File: src/rtl/muldiv_pkg.sv
// rtl/muldiv_pkg.sv - shared encodings and constants for the HI/LO multiply/divide unit
package muldiv_pkg;

  // Operation encodings on the op input
  localparam logic [1:0] OP_MULT = 2'b00;
  localparam logic [1:0] OP_DIV  = 2'b01;
  localparam logic [1:0] OP_MTHI = 2'b10;
  localparam logic [1:0] OP_MTLO = 2'b11;

  // Sequencer states
  typedef enum logic [1:0] {
    ST_IDLE = 2'd0,
    ST_MUL  = 2'd1,
    ST_DIV  = 2'd2,
    ST_FIX  = 2'd3
  } stateT;

  // Default datapath width and the iteration counter width it implies
  localparam int MD_WIDTH = 32;
  localparam int CNT_W    = $clog2(MD_WIDTH);

  // Counter width for an arbitrary datapath width (one iteration per bit)
  function automatic int cntWidth(input int width);
    return (width > 1) ? $clog2(width) : 1;
  endfunction

endpackage

File: src/rtl/sign_mag_conv.sv
// rtl/sign_mag_conv.sv - conditional two's-complement negate, used for abs on entry and sign fix-up
module sign_mag_conv #(
  parameter int WIDTH = 32
) (
  input  logic [WIDTH-1:0] value,
  input  logic             negate,
  output logic [WIDTH-1:0] result
);

  // Abs of a negative value and negation of a magnitude are the same operation
  always_comb begin
    result = negate ? (~value + 1'b1) : value;
  end

endmodule

File: src/rtl/muldiv_hilo.sv
// rtl/muldiv_hilo.sv - bit-serial multiply/divide unit owning the HI/LO register pair
module muldiv_hilo
  import muldiv_pkg::*;
#(
  parameter int WIDTH = 32
) (
  input  logic             clk,
  input  logic             rst_n,
  input  logic             start,
  input  logic [1:0]       op,
  input  logic             sign,
  input  logic [WIDTH-1:0] A,
  input  logic [WIDTH-1:0] B,
  output logic             busy,
  output logic             done,
  output logic             div_by_zero,
  output logic [WIDTH-1:0] hi,
  output logic [WIDTH-1:0] lo
);

  localparam int CntW = cntWidth(WIDTH);

  stateT                state;
  logic [CntW-1:0]      cnt;
  // MUL: {partial product high, multiplier shifting out}; DIV: {remainder, quotient}
  logic [2*WIDTH-1:0]   work;
  // Multiplicand magnitude for MUL, divisor magnitude for DIV
  logic [WIDTH-1:0]     opnd;
  logic [WIDTH-1:0]     rawA;
  logic                 negRes;
  logic                 negRem;
  logic                 bZero;
  logic                 isDiv;

  logic [WIDTH-1:0]     absA;
  logic [WIDTH-1:0]     absB;
  logic [2*WIDTH-1:0]   prodFix;
  logic [WIDTH-1:0]     quotFix;
  logic [WIDTH-1:0]     remFix;

  logic [WIDTH:0]       mulSum;
  logic [2*WIDTH-1:0]   mulNext;
  logic [WIDTH:0]       divShift;
  logic                 divGe;
  logic [WIDTH-1:0]     divDiff;
  logic [2*WIDTH-1:0]   divNext;

  sign_mag_conv #(.WIDTH(WIDTH)) uAbsA (
    .value  (A),
    .negate (sign & A[WIDTH-1]),
    .result (absA)
  );

  sign_mag_conv #(.WIDTH(WIDTH)) uAbsB (
    .value  (B),
    .negate (sign & B[WIDTH-1]),
    .result (absB)
  );

  sign_mag_conv #(.WIDTH(2*WIDTH)) uNegProd (
    .value  (work),
    .negate (negRes),
    .result (prodFix)
  );

  sign_mag_conv #(.WIDTH(WIDTH)) uNegQuot (
    .value  (work[WIDTH-1:0]),
    .negate (negRes),
    .result (quotFix)
  );

  sign_mag_conv #(.WIDTH(WIDTH)) uNegRem (
    .value  (work[2*WIDTH-1:WIDTH]),
    .negate (negRem),
    .result (remFix)
  );

  // One shift-add multiply step and one restoring divide step on the working register
  always_comb begin
    mulSum   = {1'b0, work[2*WIDTH-1:WIDTH]} + (work[0] ? {1'b0, opnd} : {(WIDTH+1){1'b0}});
    mulNext  = {mulSum, work[WIDTH-1:1]};
    divShift = {work[2*WIDTH-1:WIDTH], work[WIDTH-1]};
    divGe    = (divShift >= {1'b0, opnd});
    // When the trial subtract succeeds the difference is below the divisor, so WIDTH bits suffice
    divDiff  = divShift[WIDTH-1:0] - opnd;
    divNext  = {(divGe ? divDiff : divShift[WIDTH-1:0]), work[WIDTH-2:0], divGe};
  end

  // Sequencer, iteration datapath and HI/LO registers with registered status outputs
  always_ff @(posedge clk or negedge rst_n) begin
    if (!rst_n) begin
      state       <= ST_IDLE;
      cnt         <= '0;
      work        <= '0;
      opnd        <= '0;
      rawA        <= '0;
      negRes      <= 1'b0;
      negRem      <= 1'b0;
      bZero       <= 1'b0;
      isDiv       <= 1'b0;
      busy        <= 1'b0;
      done        <= 1'b0;
      div_by_zero <= 1'b0;
      hi          <= '0;
      lo          <= '0;
    end else begin
      done <= 1'b0;
      case (state)
        ST_IDLE: begin
          if (start) begin
            case (op)
              OP_MULT, OP_DIV: begin
                isDiv  <= (op == OP_DIV);
                work   <= (op == OP_DIV) ? {{WIDTH{1'b0}}, absA} : {{WIDTH{1'b0}}, absB};
                opnd   <= (op == OP_DIV) ? absB : absA;
                rawA   <= A;
                negRes <= sign & (A[WIDTH-1] ^ B[WIDTH-1]);
                negRem <= sign & A[WIDTH-1];
                bZero  <= (B == '0);
                cnt    <= '0;
                busy   <= 1'b1;
                state  <= (op == OP_DIV) ? ST_DIV : ST_MUL;
              end
              OP_MTHI: hi <= A;
              OP_MTLO: lo <= A;
              default: ;
            endcase
          end
        end
        ST_MUL: begin
          work <= mulNext;
          cnt  <= cnt + 1'b1;
          if (cnt == CntW'(WIDTH-1)) state <= ST_FIX;
        end
        ST_DIV: begin
          work <= divNext;
          cnt  <= cnt + 1'b1;
          if (cnt == CntW'(WIDTH-1)) state <= ST_FIX;
        end
        ST_FIX: begin
          if (isDiv && bZero) begin
            lo          <= '1;
            hi          <= rawA;
            div_by_zero <= 1'b1;
          end else if (isDiv) begin
            lo          <= quotFix;
            hi          <= remFix;
            div_by_zero <= 1'b0;
          end else begin
            {hi, lo}    <= prodFix;
            div_by_zero <= 1'b0;
          end
          busy  <= 1'b0;
          done  <= 1'b1;
          state <= ST_IDLE;
        end
        default: state <= ST_IDLE;
      endcase
    end
  end

endmodule
File: config.mk
export PLATFORM = ihp-sg13g2
export DESIGN_NAME = muldiv_hilo
export DESIGN_NICKNAME = d
export VERILOG_FILES = /design/src/rtl/muldiv_pkg.sv /design/src/rtl/sign_mag_conv.sv /design/src/rtl/muldiv_hilo.sv
export SDC_FILE = /design/constraint.sdc
export NUM_CORES = 1
export LEC_CHECK = 0
export BUFFER_PORTS_ARGS = -buffer_cell sg13g2_buf_2
export CAP_MARGIN = 20
export CORE_MARGIN = 20
export CORE_UTILIZATION = 25
export DETAILED_ROUTE_END_ITERATION = 16
export PLACE_DENSITY = 0.39
export SLEW_MARGIN = 25
export SYNTH_ARGS = -nofsm -noshare
export SYNTH_HDL_FRONTEND = slang
export SYNTH_SLANG_ARGS = --single-unit
export TNS_END_PERCENT = 20
File: constraint.sdc
create_clock -name clk -period 3.57 [get_ports clk]
set_input_delay 0.1785 -clock clk [delete_from_list [all_inputs] [get_ports clk]]
set_output_delay 0.1785 -clock clk [all_outputs]
set_load 0.1 [all_outputs]
==> impl_metrics.ini <==
[final_layout]
syn_to_final_growth_pct = 7.649
final_util = 0.2742
diodes = 0
mostFrequentLayoutCells = o21ai_1, buf_1, nand2_1, dfrbpq_1, nor2_1
layout_commonest_cell = o21ai_1
fillers = 8613
drive_gt1_frac = 0.06989
nets = 2673

[routing]
drtAntennaViolNets = 0
drc = 0
drt-vias-per-instance = 6.917
num_vias = 18010
drt_wl_total_um = 103500
drt-initial-drc-count = 972
routedWlPerCell_um = 39.75
dr.pass1.iters = 5

[power]
peakVddDrop_mv = 11.97
power.density_nw_per_um2 = 468.8
p_leak_nw = 5691

[floorplanning]
num_rows = 92
fp.dieArea_um2 = 155300
core_area_um2 = 123000
well_tap_count = 0
die_width_um = 394.0
die_h_um = 394.0
start_util = 0.2547
num_io_pins = 137

[global_routing]
grt_pass1_vias = 18410
use_metal4 = 0.0009176
use_metal3 = 0.1542
grt-ovfl-total = 0
antenna_found_initial = 0
grt_pass1_wl_um = 149000
gr-usage-all-layers = 0.08510
grt_max_degree = 9
busiest_layer = Metal2
use_metal2 = 0.1875

[logic_synthesis]
ys_top_cells_by_area = dfrbpq_1, o21ai_1, xnor2_1
synth_top_area_frac = 0.3221
synth_simple_gate_area_frac = 0.2282
synth-seq-cells = 206
synth.net_count = 2539
yosysTopAreaCell = dfrbpq_1
ys_types = 32
syn_area_um2 = 31340
synth_comb_area_leader = compound AO/OA/AOI/OAI gates
yosysSeqAreaShare = 0.3221
synth_compound_area_frac = 0.2461
synthMuxAreaShare = 0.006370
syn_inst = 2469
yosys_warnings = 1
synth_xor_area_frac = 0.09914
syn_avg_cell_area_um2 = 12.69

[status]
status = finished, final reports clean

[cts]
clk_path_buf_depth = 3
cts_inserted_buffers = 31
path_clk_slew_ns = 0.03
cts_root_buf = buf_16
cts_tree = built
holdBufCountCts = 0
h-tree-depth = 2
cts_setup_buffers = 0
clkSinkCount = 206
cts_resized = 0
clk_latency_ns = 0.27

[timing]
fin_tns_setup_ns = 0
setup_viol = 0
tightestPinTransition_ns = 0.5402
rsz0062_at_grt = false
drv_fanout = 0
drv_slew = 0
hold_viol_final = 0
fmax_mhz = 318.5
final.setup_skew_ns = 0.009312
setup_ws_ns = 0.4306
min_period_ns = 3.139
fin_crit_sh = 0.8794
relSlewSlack = 0.7846

[critical_path]
arrival_ns = 3.29
worst_setup_path_end_kind = flip-flop
setup.worst_path.start_class = flip-flop
cp.required_ns = 3.72
path_max_fanout = 8
worst_r2r_startpoint = work[0]
startpoint = work[0]
critPathKind = reg2reg

[flow_run]
drv_cap = 0

[worst_hold_path]
min_from = A[24]
hold_path_class = in2reg

[placed_design]
dp_hpwl_um = 85580
io_buffer_count = 136
post-place-ws_ns = 0.3613
place_congestion = 0.5170
## worst paths after layout
kind | endpoint | cells past startpoint | slack (ns)
min in group asynchronous | work[2] | 1 | 0.23
min | rawA[24] | 3 | 0.11
min reg2reg | rawA[8] | 2 | 0.28
max | work[59] | 18 | 0.43
max in group asynchronous | work[58] | 5 | 2.33
max reg2reg | work[59] | 18 | 0.43
## kinds of logic (layout without fill, tap and decap cells)
| family | count (synthesis) | after routing |
|---|---|---|
| buf+inv | 444 | 579 |
| mux | 11 | 11 |
| flops | 206 | 206 |
| simple gates | 838 | 838 |
| xor+xnor | 214 | 214 |
| compound gates | 756 | 756 |
## state kept, by name, summed over array words and instances (netlist names)
name	count
state	2
negRes	1
opnd	32
work	64
busy	1
hi	32
div_by_zero	1
bZero	1
negRem	1
lo	32
cnt	5
rawA	32
isDiv	1
done	1
## through the flow
step           instance area (um^2)  std cells  power (mW)  hold slack, ns
2_1_floorplan                 31340       2469       11.39          0.2626
3_3_place_gp                  32230       2570       13.70          0.2738
3_5_place_dp                  32230       2570       13.70          0.2762
4_1_cts                       33730       2604       15.87         0.05866
5_1_grt                       33730       2604       16.88         0.05658
6_report                      33730       2604       15.82          0.1084
## power by group
group / switching (mW) / total (mW) / internal [mW]
Sequential: 0.740 / 5.42 / 4.68
Clock: 0.791 / 2.14 / 1.35
Combinational: 5.46 / 8.26 / 2.80
Total: 6.99 / 15.8 / 8.82
## area by class of cell
cell class	count	area [um^2]	share of cell area
Clock inverter	1	7.258	0.0002151
Timing Repair Buffer	409	3226	0.09563
Clock buffer	33	1497	0.04437
Sequential cell	206	10090	0.2992
Multi-Input combinational cell	1819	18170	0.5387
Inverter	136	740.3	0.02194
## worst max-delay path, cell delays in order (launching register included)
cell and delay (ns):
dfrbpq_1 0.19, buf_1 0.20, buf_1 0.22, buf_1 0.23, buf_1 0.20, buf_1 0.16, and3_1 0.15, or3_1 0.11
nand2b_1 0.08, or2_1 0.13, or2_1 0.11, o21ai_1 0.14, o21ai_1 0.24, nand3_1 0.13, o21ai_1 0.16, nand3_1 0.13
a21o_1 0.15, mux2_1 0.12, or4_1 0.18
## layer usage
layer | up-vias | wire length [um]
Metal3 | 436 | 51650
Metal1 | 8838 | -
Metal5 | - | 134
Metal4 | 10 | 2973
Metal2 | 8728 | 48750
## synth_stat cells, drive strengths merged
cell type / n
or2: 31
mux2: 11
nand3: 63
dfrbpq: 206
xnor2: 167
a21o: 55
a21oi: 174
a221oi: 86
and4: 4
xor2: 47
or3: 18
a22oi: 104
and2: 40
nor3: 53
buf: 308
nand2b: 65
nor4: 32
nor2b: 41
or4: 9
nand3b: 5
nor2: 189
nand4: 15
nand2: 255
inv: 136
o21ai: 337
and3: 18
No activity file was read; power rests on OpenSTA's default activity.
